The PDK used here is IHP SG13G2 with a modified .lib file: the timing, capacitance and power values were changed, while the .lef, .gds and wire RC files are unchanged. All results below are for the modified .lib, and differ from what the original PDK gives.

## src/rtl/div_period_meter.sv

```systemverilog
// Period / high-time monitor for the clock divider output, checked against 2*div.
// Optional macro DIV_METER_DUTY_EN: also require high time == div for a match.
module div_period_meter #(
    parameter int CNT_W    = 8,
    parameter int LOCK_CNT = 4
) (
    input  logic             clk,
    input  logic             clear,
    input  logic             q,
    input  logic [2:0]       div,
    output logic             meas_valid,
    output logic [CNT_W-1:0] period,
    output logic [CNT_W-1:0] high_time,
    output logic             match,
    output logic             locked,
    output logic             err
);

    typedef enum logic {IDLE, MEASURE} state_t;

    localparam logic [CNT_W-1:0] CNT_MAX  = '1;
    localparam logic [3:0]       LOCK_MAX = 4'(LOCK_CNT);

    state_t           state;
    logic             q_d;
    logic [2:0]       div_d;
    logic [CNT_W-1:0] cnt;
    logic [CNT_W-1:0] hcnt;
    logic [3:0]       lock_cnt;

    logic             rise;
    logic             div_chg;
    logic             cmp_en;
    logic             hit;
    logic [CNT_W-1:0] exp_period;
    logic [3:0]       lock_nxt;

    assign rise       = q & ~q_d;
    assign div_chg    = (div != div_d);
    assign cmp_en     = (div >= 3'd2);
    assign exp_period = CNT_W'({div, 1'b0});
    assign lock_nxt   = (lock_cnt == LOCK_MAX) ? LOCK_MAX : lock_cnt + 4'd1;

`ifdef DIV_METER_DUTY_EN
    assign hit = (cnt == exp_period) && (hcnt == CNT_W'(div));
`else
    assign hit = (cnt == exp_period);
`endif

    always_ff @(posedge clk) begin
        if (clear) begin
            state      <= IDLE;
            q_d        <= 1'b0;
            div_d      <= 3'd0;
            cnt        <= '0;
            hcnt       <= '0;
            lock_cnt   <= 4'd0;
            meas_valid <= 1'b0;
            period     <= '0;
            high_time  <= '0;
            match      <= 1'b0;
            locked     <= 1'b0;
            err        <= 1'b0;
        end else begin
            q_d        <= q;
            div_d      <= div;
            meas_valid <= 1'b0;
            if (div_chg) begin
                // A ratio switch restarts measurement; any rise this cycle is dropped.
                state    <= IDLE;
                locked   <= 1'b0;
                lock_cnt <= 4'd0;
                match    <= 1'b0;
            end else begin
                // Lock bookkeeping runs on the cycle the result is presented.
                if (meas_valid && (div_d >= 3'd2)) begin
                    if (match) begin
                        lock_cnt <= lock_nxt;
                        locked   <= (lock_nxt == LOCK_MAX);
                    end else begin
                        if (locked)
                            err <= 1'b1;
                        lock_cnt <= 4'd0;
                        locked   <= 1'b0;
                    end
                end
                case (state)
                    IDLE: begin
                        if (rise) begin
                            cnt   <= CNT_W'(1);
                            hcnt  <= CNT_W'(1);
                            state <= MEASURE;
                        end
                    end
                    MEASURE: begin
                        if (rise) begin
                            period     <= cnt;
                            high_time  <= hcnt;
                            meas_valid <= 1'b1;
                            match      <= cmp_en && hit;
                            cnt        <= CNT_W'(1);
                            hcnt       <= CNT_W'(1);
                        end else if (cnt == CNT_MAX) begin
                            err      <= 1'b1;
                            locked   <= 1'b0;
                            lock_cnt <= 4'd0;
                            state    <= IDLE;
                        end else begin
                            cnt  <= cnt + CNT_W'(1);
                            hcnt <= hcnt + CNT_W'(q);
                        end
                    end
                    default: state <= IDLE;
                endcase
            end
        end
    end

endmodule

```

## config.mk

```make
export PLATFORM = ihp-sg13g2
export DESIGN_NAME = div_period_meter
export DESIGN_NICKNAME = d
export VERILOG_FILES = /design/src/rtl/div_period_meter.sv
export SDC_FILE = /design/constraint.sdc
export NUM_CORES = 1
export LEC_CHECK = 0
export BUFFER_PORTS_ARGS = -buffer_cell sg13g2_buf_2
export CAP_MARGIN = 20
export CORE_AREA = 22 22 109 112
export DETAILED_ROUTE_END_ITERATION = 6
export DIE_AREA = 0 0 131 134
export LIB_FILES = /design/modified/sg13g2_stdcell_typ_1p20V_25C.lib
export PLACE_DENSITY = 0.81
export SYNTH_ARGS = -nofsm -noshare
export SYNTH_HDL_FRONTEND = slang
export SYNTH_SLANG_ARGS = --single-unit
```

## constraint.sdc

```tcl
create_clock -name clk -period 3.1 [get_ports clk]
set_input_delay 0.62 -clock clk [delete_from_list [all_inputs] [get_ports clk]]
set_output_delay 0.62 -clock clk [all_outputs]
set_load 0.01 [all_outputs]
```

## ihp-sg13g2_excerpts/config.mk

```make
# From ihp-sg13g2/config.mk (excerpt)
# The design's config.mk overrides what is set with ?=.
export DONT_USE_CELLS += \
sg13g2_lgcp_1 \
sg13g2_sighold \
sg13g2_slgcp_1 \
sg13g2_dfrbp_2
export IO_PLACER_V ?= Metal2
export IO_PLACER_H ?= Metal3
export MIN_ROUTING_LAYER    ?= Metal2
export MAX_ROUTING_LAYER    ?= Metal5
```

## ihp-sg13g2_excerpts/tech.lef

```lef
# From ihp-sg13g2/lef/sg13g2_tech.lef (excerpt)
LAYER Metal2
  TYPE ROUTING ;
  DIRECTION VERTICAL ;
  PITCH 0.48 ;
  WIDTH 0.20 ;
END Metal2
LAYER Metal3
  TYPE ROUTING ;
  DIRECTION HORIZONTAL ;
  PITCH 0.42 ;
  WIDTH 0.20 ;
END Metal3
LAYER Metal4
  TYPE ROUTING ;
  DIRECTION VERTICAL ;
  PITCH 0.48 ;
  WIDTH 0.20 ;
END Metal4
LAYER Metal5
  TYPE ROUTING ;
  DIRECTION HORIZONTAL ;
  PITCH 0.42 ;
  WIDTH 0.20 ;
END Metal5
# From ihp-sg13g2/lef/sg13g2_stdcell.lef (excerpt)
SITE CoreSite
  CLASS CORE ;
  SIZE 0.48 BY 3.78 ;
END CoreSite
```

## ihp-sg13g2_excerpts/setRC.tcl

```tcl
# From ihp-sg13g2/setRC.tcl (excerpt)
# Resistance in kohm and capacitance in pF, per um of wire. Final timing uses extracted values instead.
set_layer_rc -layer Metal2 -resistance 2.53519E-03 -capacitance 1.69121E-04
set_layer_rc -layer Metal3 -resistance 1.54329E-03 -capacitance 1.82832E-04
set_layer_rc -layer Metal4 -resistance 6.31424E-04 -capacitance 1.66454E-04
set_layer_rc -layer Metal5 -resistance 6.84051E-04 -capacitance 8.57431E-05
set_wire_rc -signal -resistance 2.07259E-03 -capacitance 1.73072E-04
set_wire_rc -clock -resistance 2.48603E-03 -capacitance 1.44812E-04
```

## ihp-sg13g2_excerpts/modified/cells.lib

```liberty
/* modified .lib (not the original values) */
/* Excerpt of the modified library that the flow read. Cells: for some kinds of gate, the type with
   the most total area after synthesis (run 1). It also covers part of the worst setup path after
   synthesis (run 1). Some of that path's arcs have their delay table, with only the index points
   near the path's slews and loads. Of an arc's conditions, only those that set its delay on the
   path are kept. Further tables are examples, with their first few index points only. Other cells,
   attributes and tables are omitted. */
/* /design/modified/sg13g2_stdcell_typ_1p20V_25C.lib (modified) */
library (sg13g2_stdcell_typ_1p20V_25C) {
  delay_model : table_lookup;
  capacitive_load_unit (1,pf);
  leakage_power_unit : "1pW";
  time_unit : "1ns";
  voltage_unit : "1V";
  nom_voltage : 1.2;
  power_lut_template (POWER_7x7ds1) {
    variable_1 : input_transition_time;
    variable_2 : total_output_net_capacitance;
  }
  lu_table_template (TIMING_DELAY_7x7ds1) {
    variable_1 : input_net_transition;
    variable_2 : total_output_net_capacitance;
  }
  power_lut_template (passive_POWER_7x1ds1) {
    variable_1 : input_transition_time;
  }
  cell (sg13g2_a21oi_1) {
    area : 9.072;
    cell_leakage_power : 127.069;
    pin (Y) {
      direction : "output";
      function : "!((A1*A2)+B1)";
      max_capacitance : 0.3;
      timing () {
        related_pin : "A1";
        timing_sense : negative_unate;
        timing_type : combinational;
        cell_rise (TIMING_DELAY_7x7ds1) {
          index_1 ("0.0186, 0.0966, 0.174");
          index_2 ("0.001, 0.0234, 0.039");
          values ( \
            "0.0567613, 0.216231, 0.325171", \
            "0.0879038, 0.255506, 0.364959", \
            "0.104951, 0.288527, 0.399373" \
          );
        }
      }
      internal_power () {
        related_pin : "B1";
        rise_power (POWER_7x7ds1) {
          index_1 ("0.0186, 0.0966");
          index_2 ("0.001, 0.0234, 0.039");
          values ( \
            "0.00284417, 0.00341164, 0.00335929", \
            "0.00276878, 0.00309601, 0.00315693" \
          );
        }
      }
    }
    pin (A1) {
      direction : "input";
      capacitance : 0.00235086;
      rise_capacitance : 0.00232902;
      fall_capacitance : 0.0023727;
    }
    pin (A2) {
      direction : "input";
      capacitance : 0.0023786;
      rise_capacitance : 0.00241474;
      fall_capacitance : 0.00234246;
    }
    pin (B1) {
      direction : "input";
      capacitance : 0.00224507;
      rise_capacitance : 0.00230006;
      fall_capacitance : 0.00219008;
    }
  }
  cell (sg13g2_and2_1) {
    area : 9.072;
    cell_leakage_power : 163.756;
    pin (X) {
      direction : "output";
      function : "(A*B)";
      max_capacitance : 0.3;
      timing () {
        related_pin : "A";
        timing_sense : positive_unate;
        timing_type : combinational;
        cell_rise (TIMING_DELAY_7x7ds1) {
          index_1 ("0.0186, 0.0966, 0.174");
          index_2 ("0.001, 0.0234, 0.039");
          values ( \
            "0.078894, 0.160748, 0.212754", \
            "0.1172, 0.200212, 0.252128", \
            "0.142337, 0.226332, 0.278517" \
          );
        }
      }
    }
    pin (A) {
      direction : "input";
      capacitance : 0.0029748;
      rise_capacitance : 0.00297691;
      fall_capacitance : 0.00297267;
    }
    pin (B) {
      direction : "input";
      capacitance : 0.00296726;
      rise_capacitance : 0.00302971;
      fall_capacitance : 0.00290481;
    }
  }
  cell (sg13g2_buf_1) {
    area : 7.2576;
    cell_leakage_power : 183.126;
    pin (X) {
      direction : "output";
      function : "A";
      max_capacitance : 0.3;
    }
    pin (A) {
      direction : "input";
      capacitance : 0.0024671;
      rise_capacitance : 0.00249908;
      fall_capacitance : 0.00243511;
    }
  }
  cell (sg13g2_buf_2) {
    area : 9.072;
    pin (X) {
      direction : "output";
      function : "A";
      max_capacitance : 0.6;
      timing () {
        related_pin : "A";
        timing_sense : positive_unate;
        timing_type : combinational;
        cell_fall (TIMING_DELAY_7x7ds1) {
          index_1 ("0.0186, 0.0966");
          index_2 ("0.001, 0.0468, 0.078");
          values ( \
            "0.0659315, 0.132373, 0.170322", \
            "0.105115, 0.172961, 0.211002" \
          );
        }
      }
    }
    pin (A) {
      direction : "input";
      capacitance : 0.00285499;
      rise_capacitance : 0.00290267;
      fall_capacitance : 0.00280732;
    }
  }
  cell (sg13g2_dfrbpq_1) {
    area : 48.9888;
    cell_leakage_power : 770.879;
    pin (Q) {
      direction : "output";
      function : "IQ";
      max_capacitance : 0.3;
      timing () {
        related_pin : "CLK";
        timing_sense : non_unate;
        timing_type : rising_edge;
        cell_rise (TIMING_DELAY_7x7ds1) {
          index_1 ("0.0186, 0.0966");
          index_2 ("0.001, 0.0234, 0.039");
          values ( \
            "0.164128, 0.232634, 0.278116", \
            "0.203577, 0.272687, 0.318291" \
          );
        }
      }
    }
    pin (CLK) {
      direction : "input";
      capacitance : 0.00318513;
      rise_capacitance : 0.00341475;
      fall_capacitance : 0.00291724;
      internal_power () {
        rise_power (passive_POWER_7x1ds1) {
          index_1 ("0.0186, 0.0966, 0.174");
          values ( \
            "0.00983165, 0.00948784, 0.00951134" \
          );
        }
      }
    }
    pin (D) {
      direction : "input";
      capacitance : 0.00163256;
      rise_capacitance : 0.00162096;
      fall_capacitance : 0.00164418;
    }
    pin (RESET_B) {
      direction : "input";
      capacitance : 0.00584966;
      rise_capacitance : 0.00586108;
      fall_capacitance : 0.00584014;
    }
    ff (IQ,IQN) {
      clear : "RESET_B'";
      clocked_on : "CLK";
      next_state : "D";
    }
  }
  cell (sg13g2_inv_1) {
    area : 5.4432;
    cell_leakage_power : 90.0946;
    pin (Y) {
      direction : "output";
      function : "!(A)";
      max_capacitance : 0.3;
      timing () {
        related_pin : "A";
        timing_sense : negative_unate;
        timing_type : combinational;
        cell_rise (TIMING_DELAY_7x7ds1) {
          index_1 ("0.0186, 0.0966");
          index_2 ("0.001, 0.0234");
          values ( \
            "0.0234438, 0.0967825", \
            "0.0454101, 0.145212" \
          );
        }
      }
    }
    pin (A) {
      direction : "input";
      capacitance : 0.00309685;
      rise_capacitance : 0.00315274;
      fall_capacitance : 0.00304097;
    }
  }
  cell (sg13g2_nand2_1) {
    area : 7.2576;
    cell_leakage_power : 106.432;
    pin (Y) {
      direction : "output";
      function : "!(A*B)";
      max_capacitance : 0.3;
      timing () {
        related_pin : "B";
        timing_sense : negative_unate;
        timing_type : combinational;
        cell_fall (TIMING_DELAY_7x7ds1) {
          index_1 ("0.0186, 0.0966");
          index_2 ("0.001, 0.0234, 0.039");
          values ( \
            "0.038567, 0.140993, 0.211045", \
            "0.0656638, 0.181566, 0.252481" \
          );
        }
      }
      internal_power () {
        related_pin : "B";
        rise_power (POWER_7x7ds1) {
          index_1 ("0.0186, 0.0966, 0.174");
          index_2 ("0.001, 0.0234");
          values ( \
            "0.0017647, 0.00189817", \
            "0.00162669, 0.00177502", \
            "0.00173194, 0.00171923" \
          );
        }
      }
    }
    pin (A) {
      direction : "input";
      capacitance : 0.0024819;
      rise_capacitance : 0.00251777;
      fall_capacitance : 0.00244603;
    }
    pin (B) {
      direction : "input";
      capacitance : 0.00256118;
      rise_capacitance : 0.00266259;
      fall_capacitance : 0.00245977;
    }
  }
  cell (sg13g2_nor2_1) {
    area : 7.2576;
    cell_leakage_power : 106.142;
    pin (Y) {
      direction : "output";
      function : "!(A+B)";
      max_capacitance : 0.3;
      timing () {
        related_pin : "A";
        timing_sense : negative_unate;
        timing_type : combinational;
        cell_rise (TIMING_DELAY_7x7ds1) {
          index_1 ("0.0186, 0.0966");
          index_2 ("0.001, 0.0234");
          values ( \
            "0.0289441, 0.119313", \
            "0.0452713, 0.140788" \
          );
        }
      }
    }
    pin (A) {
      direction : "input";
      capacitance : 0.00361841;
      rise_capacitance : 0.00358449;
      fall_capacitance : 0.00365232;
    }
    pin (B) {
      direction : "input";
      capacitance : 0.00347368;
      rise_capacitance : 0.0035614;
      fall_capacitance : 0.00338595;
    }
  }
  cell (sg13g2_o21ai_1) {
    area : 9.072;
    cell_leakage_power : 259.612;
    pin (Y) {
      direction : "output";
      function : "!((A1+A2)*B1)";
      max_capacitance : 0.3;
      timing () {
        related_pin : "A1";
        timing_sense : negative_unate;
        timing_type : combinational;
        cell_rise (TIMING_DELAY_7x7ds1) {
          index_1 ("0.0186, 0.0966, 0.174");
          index_2 ("0.001, 0.0234, 0.039");
          values ( \
            "0.0688467, 0.230336, 0.340914", \
            "0.0982087, 0.263713, 0.374582", \
            "0.117301, 0.292278, 0.403553" \
          );
        }
      }
    }
    pin (A1) {
      direction : "input";
      capacitance : 0.00367499;
      rise_capacitance : 0.00377596;
      fall_capacitance : 0.00357402;
    }
    pin (A2) {
      direction : "input";
      capacitance : 0.00364125;
      rise_capacitance : 0.00384502;
      fall_capacitance : 0.00343749;
    }
    pin (B1) {
      direction : "input";
      capacitance : 0.0034985;
      rise_capacitance : 0.00359659;
      fall_capacitance : 0.00340041;
    }
  }
  cell (sg13g2_or3_1) {
    area : 12.7008;
    cell_leakage_power : 136.554;
    pin (X) {
      direction : "output";
      function : "(A+B+C)";
      max_capacitance : 0.3;
      timing () {
        related_pin : "A";
        timing_sense : positive_unate;
        timing_type : combinational;
        cell_rise (TIMING_DELAY_7x7ds1) {
          index_1 ("0.0186, 0.0966");
          index_2 ("0.001, 0.0234, 0.039");
          values ( \
            "0.0522907, 0.10708, 0.142485", \
            "0.085408, 0.140516, 0.175889" \
          );
        }
      }
    }
    pin (A) {
      direction : "input";
      capacitance : 0.00212727;
      rise_capacitance : 0.00213594;
      fall_capacitance : 0.0021186;
    }
    pin (B) {
      direction : "input";
      capacitance : 0.00207266;
      rise_capacitance : 0.00210279;
      fall_capacitance : 0.00204252;
    }
    pin (C) {
      direction : "input";
      capacitance : 0.00197053;
      rise_capacitance : 0.0020495;
      fall_capacitance : 0.00189156;
    }
  }
  cell (sg13g2_tiehi) {
    area : 7.2576;
    cell_leakage_power : 53.4208;
    pin (L_HI) {
      direction : "output";
      function : "1";
    }
  }
  cell (sg13g2_xnor2_1) {
    area : 14.5152;
    cell_leakage_power : 307.732;
    pin (Y) {
      direction : "output";
      function : "!(A^B)";
      max_capacitance : 0.3;
      timing () {
        related_pin : "A";
        timing_sense : positive_unate;
        timing_type : combinational;
        when : "B";
        cell_rise (TIMING_DELAY_7x7ds1) {
          index_1 ("0.0186, 0.0966, 0.174");
          index_2 ("0.001, 0.0234");
          values ( \
            "0.0583398, 0.112722", \
            "0.083128, 0.138298", \
            "0.100084, 0.156143" \
          );
        }
      }
    }
    pin (A) {
      direction : "input";
      capacitance : 0.00657749;
      rise_capacitance : 0.00661633;
      fall_capacitance : 0.00653866;
    }
    pin (B) {
      direction : "input";
      capacitance : 0.00595332;
      rise_capacitance : 0.00597824;
      fall_capacitance : 0.0059284;
    }
  }
}
```

The following results are with the modified .lib, not the original.
Cells and area after synthesis (run 1), for the excerpt's cell types
instances and area
  cell              number  area (sq um)
  dfrbpq_1          45      2,204.5
  nand2_1           42      304.8
  a21oi_1           24      217.7
  nor2_1            23      166.9
  o21ai_1           17      154.2
  xnor2_1           6       87.1
  buf_1             9       65.3
  or3_1             5       63.5
  inv_1             10      54.4
  and2_1            4       36.3
  buf_2             2       18.1
  tiehi             1       7.3
  other types (19)  64      681.8
  total             252     4,062.1

Worst setup path after synthesis (run 1), arc by arc
Ideal clock, no wire load.

start of the path
  kind = input port to flip-flop
  arrival at the input port = 0.6200 ns

arc by arc
  cell     pins     edges         input slew (ns)  fanout  output load (pF)  cell delay (ns)  arrival at the output (ns)
  xnor2_1  A to Y   rise to rise  0.0000           2       0.0054            0.0630           0.6830
  nand3_1  C to Y   rise to fall  0.0633           1       0.0024            0.0888           0.7718
  buf_1    A to X   fall to fall  0.0579           5       0.0125            0.1058           0.8777
  buf_2    A to X   fall to fall  0.0528           10      0.0342            0.1316           1.0093
  nor2_1   A to Y   fall to rise  0.0694           7       0.0189            0.1144           1.1237
  buf_2    A to X   rise to rise  0.1211           10      0.0266            0.1526           1.2763
  nand2_1  B to Y   rise to fall  0.0728           1       0.0024            0.0643           1.3405
  a21oi_1  A1 to Y  fall to rise  0.0448           1       0.0016            0.0717           1.4122

end of the path
  arrival time = 1.4122 ns
  required time = 2.9640 ns
  path slack = 1.5518 ns

The following results are with the modified .lib, not the original.
==> results of run 1 <==
state kept, by name, indices dropped and copies added (netlist names):
signal	count
hcnt	8
div_d	3
match	1
high_time	8
meas_valid	1
q_d	1
err	1
period	8
cnt	8
locked	1
state	1
lock_cnt	4
worst min path at each step:
| stage | slack, ns | from | to |
|---|---|---|---|
| after floorplan | 0.28 | hcnt[0]$_SDFFE_PP0P_ | hcnt[0]$_SDFFE_PP0P_ |
| after global placement | 0.31 | hcnt[0]$_SDFFE_PP0P_ | hcnt[0]$_SDFFE_PP0P_ |
| after detailed placement | 0.32 | period[7]$_SDFFE_PP0P_ | period[7]$_SDFFE_PP0P_ |
| after CTS | 0.33 | period[7]$_SDFFE_PP0P_ | period[7]$_SDFFE_PP0P_ |
| after global routing | 0.34 | period[7]$_SDFFE_PP0P_ | period[7]$_SDFFE_PP0P_ |
| final | 0.33 | high_time[0]$_SDFFE_PP0P_ | high_time[0]$_SDFFE_PP0P_ |
where the power goes:
part           switching [W]  total (W)  internal [W]
combinational      0.0000239  0.0000337    0.00000973
sequential        0.00000245   0.000702      0.000699
clock               0.000133   0.000246      0.000113
routing by layer:
layer	global-route usage (%)	vias to the layer above	share of wire (%)
Metal4	0	0	2.0
Metal2	15.0	852	55
Metal3	8.76	33	43
Metal5	0	-	0
Metal1	-	1015	-
stage by stage:
step / cell area (µm²) / worst slack, ns
2_1_floorplan: 4380 / 1.55
3_3_place_gp: 4590 / 1.12
4_1_cts: 4740 / 1.34
3_5_place_dp: 4590 / 1.06
6_report: 4740 / 1.30
5_1_grt: 4740 / 1.24
area by class of cell:
type | count | area, µm² | area share [%]
tie | 45 | 327 | 6.90
multi-input combinational | 183 | 1680 | 35.5
timing repair buffer | 37 | 314 | 6.63
clock inverter | 3 | 16.3 | 0.345
clock buffer | 9 | 131 | 2.76
inverter | 11 | 61.7 | 1.30
sequential | 45 | 2200 | 46.6
cell families after synthesis:
family / share of synthesized area [%]
AND/OR/NAND/NOR: 25.7
AO/OA/AOI/OAI: 13.2
flip-flops: 54.3
buffers and inverters: 4.15
XOR/XNOR: 2.50
other: 0.179
tightest hold or removal path: stages, from the launching register on:
cell and delay [ns]:
dfrbpq_1 0.19, nand2_1 0.03, a21oi_1 0.06
layout by cell type, fill, tap and decap left out:
cell	Yosys	layout
and4_1	1	1
xnor2_1	6	6
nand3_1	5	5
and3_1	1	1
or2_1	2	2
o21ai_1	17	17
nor2b_1	7	7
buf_1	9	12
and2_1	4	4
or3_2	1	1
nand4_1	6	6
a221oi_1	1	1
inv_2	1	1
a21o_1	2	2
buf_4	0	9
nor3_1	11	11
buf_2	2	25
dfrbpq_1	45	45
nand2b_1	6	6
a22oi_1	10	10
a21oi_1	24	24
inv_1	10	13
nand3b_1	1	1
or3_1	5	5
tiehi	1	45
a21o_2	1	1
nor2_1	23	23
xor2_1	1	1
nor4_1	4	4
nand2_1	42	42
or4_1	2	2
==> flow_summary_export.csv, run 1 <==
group,metric,value,unit
timing,slew_headroom,87.6,%
timing,timing.fmax,556,MHz
clocking,cts_made_buffers,9,
timing,tightestPinTransition,0.311,ns
route,wl,6.86,mm
cells_and_area,antenna_cells,0,
power,p_leak,206,nW
hold_path,hold_path_depth,2,
route,via_count,1900,
power,power,0.000982,W
synthesis,ys_ff_latch,45,
synthesis,netlist_instances,252,
cells_and_area,fin_nets,338,
place,dpl.hpwl,5.28,mm
timing,slew_violations,0,
die,core_area,7550,µm²
die,n_tap_cell,0,
route,drc,0,
route,wl_metal2,3.80,mm
synthesis,synth_area,4060,µm²
timing,rsz0062_at_grt,"false",
clocking,cts.sinks,45,
synthesis,synth_cell_type_count,31,
global_routing,track_usage,5.73,%
die,dieArea,17600,µm²
critical_path,reg2reg_to,"hcnt[6]$_SDFFE_PP0P_",
cells_and_area,area_delta_synth_final,16.6,%
synthesis,ys_warn_count,1,
critical_path,crit_path_end,"cnt[6]$_SDFFE_PP0P_",
cells_and_area,final_util,62.7,%
hold_path,hp-class,"flop to flop",
outcome,status,"finished, final reports clean",
synthesis,synth.area.top_cells,"dfrbpq_1 54%, nand2_1 7.5%, a21oi_1 5.4%",
critical_path,worstSetupPathType,"input port to flop",
timing,hold_viol,0,
cells_and_area,instances_no_fill,333,
clocking,root_buffer,"buf_4",
job,drv_cap,0,
critical_path,critical_path_depth,8,
place,dp.cells,321,
clocking,cts_resized,0,
critical_path,crit_chain,"buf_2 > xnor2_1 > nand3_1 > buf_1 > a21o_2 > buf_1 > a21oi_1 > o21ai_1",
synthesis,yosys.area.top_type,"dfrbpq_1",
synthesis,yosysSeqAreaShare,54.3,%
timing,fin_crit,1.80,ns
clocking,cts_hold_buffers,0,
critical_path,crit_buf_inv,3,
route,routed-wl-metal3,2.93,mm
critical_path,max_stage_delay,0.28,ns
critical_path,worstPathArrival,1.94,ns
global_routing,grt_overflow_total,0,
power,power_density,207,nW/µm²
route,drt_first_pass_iters,4,
clocking,h-tree-depth,3,
critical_path,cp_max_fo,8,
place,gp_congestion,0.491,
synthesis,syn_avg_cell_area,16.1,µm²
critical_path,setup.worst_path.start,"div[2]",
die,ios,26,
critical_path,r2r_slack,1.37,ns
die,die_h,134,µm
die,start_util,53.8,%
critical_path,ff2ff_path_depth,6,
route,metal4_length,139,µm
critical_path,critPathCaptureType,"flop",
global_routing,antenna_found_initial,0,
critical_path,r2r_start,"cnt[2]$_SDFFE_PP0P_",
route,viasPerCell,5.71,
place,io_buffers,25,
synthesis,synth.most_common_cell,"dfrbpq_1",
die,die_w,131,µm
cells_and_area,num-fill-cells,393,
critical_path,crit_top_cell,"buf_1",
timing,tns,0,ns
timing,finalCritPeriodShare,58.1,%
timing,fanout_violations,0,
clocking,insertion_delay,0.26,ns
timing,whs,0.329,ns
route,drt_iter0_markers,137,
power,ir_drop,0.00168,V
global_routing,grt_max_degree,9,
critical_path,crit_family,"compound AO/OA/AOI/OAI gates",
die,rows,23,
timing,fin_skew,0.00362,ns
critical_path,slowest_stage,"nand3_1",
critical_path,cp.required,3.23,ns
global_routing,grt_pass1_wl,11.2,mm
clocking,clk_pin_slew,0.05,ns
critical_path,setup.worst_path.start_class,"input port",
synthesis,yosysTopAreaCellShare,54.3,%
clocking,max-clock-path-buffers,2,
cells_and_area,drive_above_1_share,11.1,%
route,detail_route.wl_per_cell,20.6,µm
global_routing,grt_pass1_vias,1879,
route,final_antenna_net_count,0,
synthesis,synthTopCellsByCount,"45 x dfrbpq_1, 42 x nand2_1, 24 x a21oi_1",
clocking,cts_tree,"done",
clocking,post-cts-setup-buffers,0,
timing,setup_violations,0,
synthesis,ys.flop_type,"dfrbpq_1",
(Power assumes the default switching activity.)
==> inputs of run 2 (changes only) <==
Settings changed: ABC_AREA from default to 1, CORE_AREA 22 22 109 112 to 22 22 86 152, DIE_AREA 0 0 131 134 to 0 0 108 174, PLACE_DENSITY 0.81 to 0.79.
Clock period 3.1 ns to 1.8 ns, I/O delays scaled along.
The following results are with the modified .lib, not the original.
==> run 2 against run 1 <==
  * Non-clock buffer count is 5 higher
  * Register-to-register slack worse by 0.84 ns
  * Sequential share of layout area is 2.4 points lower
  * Worst setup slack worse by 0.77 ns
  * Cell count is 15% higher
  * Via count is 7.4% higher
  * Critical endpoint is now cnt[3]$_SDFFE_PP0P_
  * First-iteration DRC count is 24% higher
  * Clock power is 78% higher
  * Total power is 76% higher
==> flow_summary_export.csv, run 2 <==
group,metric,value,unit
outcome,status,"finished, final reports clean",
route,drt_first_pass_iters,4,
global_routing,grt_pass1_wl,11.6,mm
clocking,cts_tree,"done",
critical_path,worstPathArrival,1.40,ns
critical_path,ff2ff_path_depth,9,
critical_path,r2r_start,"cnt[0]$_SDFFE_PP0P_",
timing,setup_violations,0,
place,dp_slack,0.406,ns
synthesis,yosys.area_share.simple,36.3,%
critical_path,crit_chain,"nand2_2 > nor4_2 > nand2_2 > nor3_2 > nor2b_2 > nor2b_2 > buf_1 > nor2_1 > nor3_1",
timing,fanout_violations,0,
clocking,root_buffer,"buf_4",
cells_and_area,antenna_cells,0,
hold_path,hold_path_depth,2,
clocking,max-clock-path-buffers,2,
die,die_h,174,µm
route,detail_route.wl_per_cell,18.8,µm
clocking,cts_hold_buffers,0,
synthesis,yosys.area.top_type,"dfrbpq_1",
synthesis,synth.area.mux_share,0,%
critical_path,critPathCaptureType,"flop",
die,die_w,108,µm
route,final_antenna_net_count,0,
synthesis,netlist_instances,294,
clocking,clk_pin_slew,0.05,ns
global_routing,grt_max_degree,9,
place,io_buffers,25,
hold_path,min-delay-start,"clear",
timing,slew_violations,0,
clocking,h-tree-depth,3,
timing,hold_viol,0,
global_routing,grt_pass1_vias,1967,
timing,tightestPinTransition,0.194,ns
die,ios,26,
place,dpl.hpwl,5.66,mm
synthesis,synth.area.top_cells,"dfrbpq_1 51%, nor2_1 15%, nor3_1 11%",
die,core_area,8200,µm²
die,rows,34,
route,via_count,2041,
synthesis,synth.most_common_cell,"nor2_1",
route,drt_iter0_markers,170,
critical_path,setup.worst_path.start_class,"flop",
synthesis,ys_warn_count,1,
synthesis,synth_compound_area_share,2.48,%
hold_path,hold_path_end,"div_d[1]$_SDFF_PP0_",
clocking,cts.sinks,45,
synthesis,yosysTopAreaCellShare,51.2,%
synthesis,yosysSeqAreaShare,51.2,%
critical_path,max_stage_delay,0.29,ns
critical_path,worstSetupPathType,"flop to flop",
synthesis,synthTopCellsByCount,"91 x nor2_1, 54 x nor3_1, 45 x dfrbpq_1",
synthesis,ys.flop_type,"dfrbpq_1",
cells_and_area,final_common_cell,"nor2_1",
timing,finalCritPeriodShare,70.6,%
die,dieArea,18800,µm²
timing,setup_ws,0.529,ns
critical_path,reg2reg_to,"cnt[3]$_SDFFE_PP0P_",
clocking,insertion_delay,0.27,ns
route,viasPerCell,5.34,
clocking,cts_made_buffers,9,
hold_path,hp-class,"input port to flop",
power,p_leak,227,nW
global_routing,grt_overflow_total,0,
critical_path,r2r_slack,0.53,ns
timing,timing.fmax,787,MHz
route,wl,7.17,mm
timing,rsz0062_at_grt,"false",
cells_and_area,final_cell_mix,"91 x nor2_1, 54 x nor3_1, 45 x dfrbpq_1, 45 x tiehi, 31 x inv_1",
synthesis,synth_cell_type_count,27,
clocking,post-cts-setup-buffers,0,
power,power_density,346,nW/µm²
critical_path,cp.required,1.93,ns
cells_and_area,fin_nets,387,
cells_and_area,area_delta_synth_final,16.2,%
synthesis,synth_area,4300,µm²
synthesis,ys_ff_latch,45,
timing,tns,0,ns
synthesis,syn_avg_cell_area,14.6,µm²
global_routing,antenna_found_initial,0,
cells_and_area,num-fill-cells,455,
die,start_util,52.4,%
critical_path,slowest_stage,"dfrbpq_1",
synthesis,synth_xor_area_share,2.70,%
critical_path,cp_max_fo,7,
cells_and_area,drive_above_1_share,12.6,%
global_routing,track_usage,5.61,%
die,n_tap_cell,0,
power,ir_drop,0.00207,V
synthesis,synth_comb_area_leader,"simple AND/OR/NAND/NOR gates",
job,drv_cap,0,
place,gp_congestion,0.501,
timing,fin_skew,0.00834,ns
timing,slew_headroom,92.3,%
route,drc,0,
timing,fin_crit,1.27,ns
clocking,cts_resized,0,
-- run 2: worst max-delay path by stage --
stage / start / to / slack [ns] / depth (start not counted)
floorplan: div[1] / high_time[4]$_SDFFE_PP0P_ / 0.67 / 9
global placement: div[1] / hcnt[0]$_SDFFE_PP0P_ / 0.46 / 9
detailed placement: div[1] / cnt[0]$_SDFFE_PP0P_ / 0.41 / 9
CTS: cnt[0]$_SDFFE_PP0P_ / hcnt[2]$_SDFFE_PP0P_ / 0.55 / 9
global route: cnt[0]$_SDFFE_PP0P_ / hcnt[6]$_SDFFE_PP0P_ / 0.44 / 10
finish: cnt[0]$_SDFFE_PP0P_ / cnt[3]$_SDFFE_PP0P_ / 0.53 / 9
-- run 2: report_power, final --
part	switching, W	internal (W)
logic	0.0000511	0.0000221
clock network	0.000242	0.000195
registers	0.00000940	0.00121
total	0.000303	0.00143
-- run 2: cells by family after synthesis --
kind of cell	count (synthesis)
AO/OA/AOI/OAI	11
XOR/XNOR	8
buffers and inverters	42
flip-flops	45
other	1
AND/OR/NAND/NOR	187
-- run 2: routing by layer --
metal	share of wire [%]	track usage (%)	routed length, µm
Metal4	3.7	0	262
Metal2	56	15.6	4030
Metal5	0	0	0
Metal3	40	7.94	2870
-- run 2: layout make-up --
| type | instances | area [µm²] | share of cell area [%] |
|---|---|---|---|
| inverter | 32 | 185 | 3.70 |
| tie | 45 | 327 | 6.54 |
| timing repair buffer | 42 | 350 | 7.01 |
| multi-input combinational | 206 | 1780 | 35.7 |
| clock buffer | 9 | 131 | 2.61 |
| sequential | 45 | 2200 | 44.1 |
| clock inverter | 3 | 16.3 | 0.327 |
-- run 2: worst max-delay path: cells and delay by family (launching register included) --
kind | cells | cell delay [ns]
flip-flops | 1 | 0.29
AND/OR/NAND/NOR | 8 | 0.67
buffers and inverters | 1 | 0.18
-- run 2: per-stage QoR --
stage / std cells / cell area (µm²) / total power [W] / util [%] / hold WS, ns
final: 382 / 5000 / 0.00173 / 60.9 / 0.252
after global routing: 382 / 5000 / 0.00179 / 60.9 / 0.231
after CTS: 382 / 5000 / 0.00175 / 60.9 / 0.238
after detailed placement: 370 / 4850 / 0.00131 / 59.1 / 0.285
after global placement: 370 / 4850 / 0.00131 / 59.1 / 0.279
after floorplan: 338 / 4620 / 0.00129 / - / 0.275
==> inputs of run 3 (changes only) <==
Settings changed: CORE_AREA 22 22 86 152 to 22 22 87 154, DIE_AREA 0 0 108 174 to 0 0 109 176, PLACE_DENSITY 0.79 to 0.8.
Clock period 1.8 ns to 1.1 ns, I/O delays scaled along.
The following results are with the modified .lib, not the original.
==> run 3 against run 2 <==
  * Wire length is 15% higher
  * Sequential cell count stayed put
  * Maximum frequency is 18% higher
  * Count of clock-buffer cells in the layout stayed put
  * Critical path type unchanged
  * Clock skew is 0.0034 ns lower
  * Core utilization is 4.7 points higher
  * First-iteration DRC count is 0.59% higher
  * Non-clock buffer count is 37 higher
  * Cell area is 9.3% higher
  * Sequential power is 63% higher
  * Global-route usage is 0.42 points higher
==> flow_summary_export.csv, run 3 (synthesis results as in run 2) <==
group,metric,value,unit
route,final_antenna_net_count,0,
clocking,root_buffer,"buf_4",
timing,tightestPinTransition,0.223,ns
clocking,cts_hold_buffers,0,
critical_path,max_stage_delay,0.22,ns
die,dieArea,19200,µm²
clocking,insertion_delay,0.26,ns
route,detail_route.wl_per_cell,19.6,µm
die,rows,34,
cells_and_area,fin_nets,424,
timing,rsz0062_at_grt,"true",
critical_path,worstPathArrival,1.22,ns
critical_path,critPathCaptureType,"flop",
critical_path,setup.worst_path.start_class,"flop",
timing,slew_headroom,91.1,%
cells_and_area,final_cell_mix,"89 x nor2_1, 50 x nor3_1, 45 x tiehi",
global_routing,grt_overflow_total,0,
critical_path,worstSetupPathType,"flop to flop",
clocking,h-tree-depth,3,
place,dp.cells,399,
place,gp_congestion,0.484,
critical_path,cp_max_fo,7,
die,start_util,51.7,%
die,die_w,109,µm
critical_path,slowest_stage,"dfrbpq_2",
cells_and_area,final_common_cell,"nor2_1",
critical_path,r2r_slack,0.02,ns
cells_and_area,drive_above_1_share,18.1,%
route,wl,8.21,mm
global_routing,antenna_found_initial,0,
place,dpl.hpwl,6.47,mm
timing,slew_violations,0,
power,power,0.00287,W
timing,setup_violations,0,
global_routing,track_usage,6.02,%
global_routing,grt_pass1_vias,1989,
critical_path,crit_chain,"inv_4 > nor4_2 > nand2_2 > nor3_2 > nor2b_2 > nor2b_2 > buf_8 > nor2_2 > nor2b_1 > nor2b_1",
outcome,status,"finished, final reports clean",
global_routing,grt_pass1_wl,12.4,mm
timing,fin_crit,1.08,ns
hold_path,hp-class,"input port to flop",
route,drt_iter0_markers,171,
power,ir_drop,0.00270,V
timing,tns,0,ns
timing,timing.fmax,925,MHz
cells_and_area,num-fill-cells,454,
clocking,max-clock-path-buffers,2,
clocking,clk_pin_slew,0.05,ns
die,die_h,176,µm
die,ios,26,
cells_and_area,antenna_cells,0,
route,viasPerCell,5.18,
clocking,cts.sinks,45,
timing,fanout_violations,0,
die,core_area,8330,µm²
die,n_tap_cell,0,
cells_and_area,area_delta_synth_final,27.0,%
timing,fin_skew,0.00489,ns
timing,finalCritPeriodShare,98.3,%
job,drv_cap,0,
critical_path,cp.required,1.24,ns
route,drt_first_pass_iters,4,
place,io_buffers,25,
power,p_leak,219,nW
route,drc,0,
cells_and_area,instances_no_fill,419,
clocking,cts_tree,"done",
timing,hold_viol,0,
global_routing,grt_max_degree,9,
route,via_count,2170,
clocking,cts_made_buffers,9,
power,power_density,525,nW/µm²
==> run 3: worst max-delay path, delay by kind of cell, from the launching register on <==
kind / cells / cell delay, ns
DFF: 1 / 0.22
and+or+nand+nor: 8 / 0.58
buffers and inverters: 2 / 0.16
==> run 3: final timing paths <==
| path | from | endpoint | cells after the start |
|---|---|---|---|
| worst max-delay path | cnt[3]$_SDFFE_PP0P_ | hcnt[7]$_SDFFE_PP0P_ | 10 |
| worst min register to register | period[5]$_SDFFE_PP0P_ | period[5]$_SDFFE_PP0P_ | 2 |
| worst max register to register | cnt[3]$_SDFFE_PP0P_ | hcnt[7]$_SDFFE_PP0P_ | 10 |
| worst min-delay path | div[0] | div_d[0]$_SDFF_PP0_ | 2 |
==> run 3: per-stage QoR <==
stage / hold slack (ns) / setup slack [ns] / cell area (µm²) / utilization [%]
after floorplan: 0.275 / 0.0649 / 4620 / -
after global placement: 0.279 / -0.0795 / 5150 / 61.9
after detailed placement: 0.283 / -0.116 / 5150 / 61.9
after CTS: 0.118 / -0.0188 / 5320 / 63.8
after global routing: 0.102 / -0.0481 / 5460 / 65.6
final: 0.131 / 0.0192 / 5460 / 65.6
==> run 3: repair_timing <==
action,4_1_cts,5_1_grt
setup endpoints to repair,8,33
setup buffers,0,8
pin swaps,0,6
gates resized for setup,2,19
hold endpoints to repair,0,0
==> run 3: where the power goes <==
part           switching (W)  internal, W
clock               0.000389     0.000319
combinational       0.000105    0.0000603
sequential        0.00000882      0.00199
==> run 3: final cells by class <==
cell class,instances,area (µm²),area share (%)
Clock inverter,3,16.3,0.299
Clock buffer,9,131,2.39
Tie cell,45,327,5.98
Multi-Input combinational cell,206,1820,33.4
Sequential cell,45,2220,40.6
Timing Repair Buffer,79,758,13.9
Inverter,32,192,3.52
==> run 3: metal layers <==
metal	vias up	wire (µm)	global-route usage, %
Metal1	1180	-	-
Metal2	927	5100	19.1
Metal3	63	2690	6.82
Metal4	0	419	0
Metal5	-	0	0
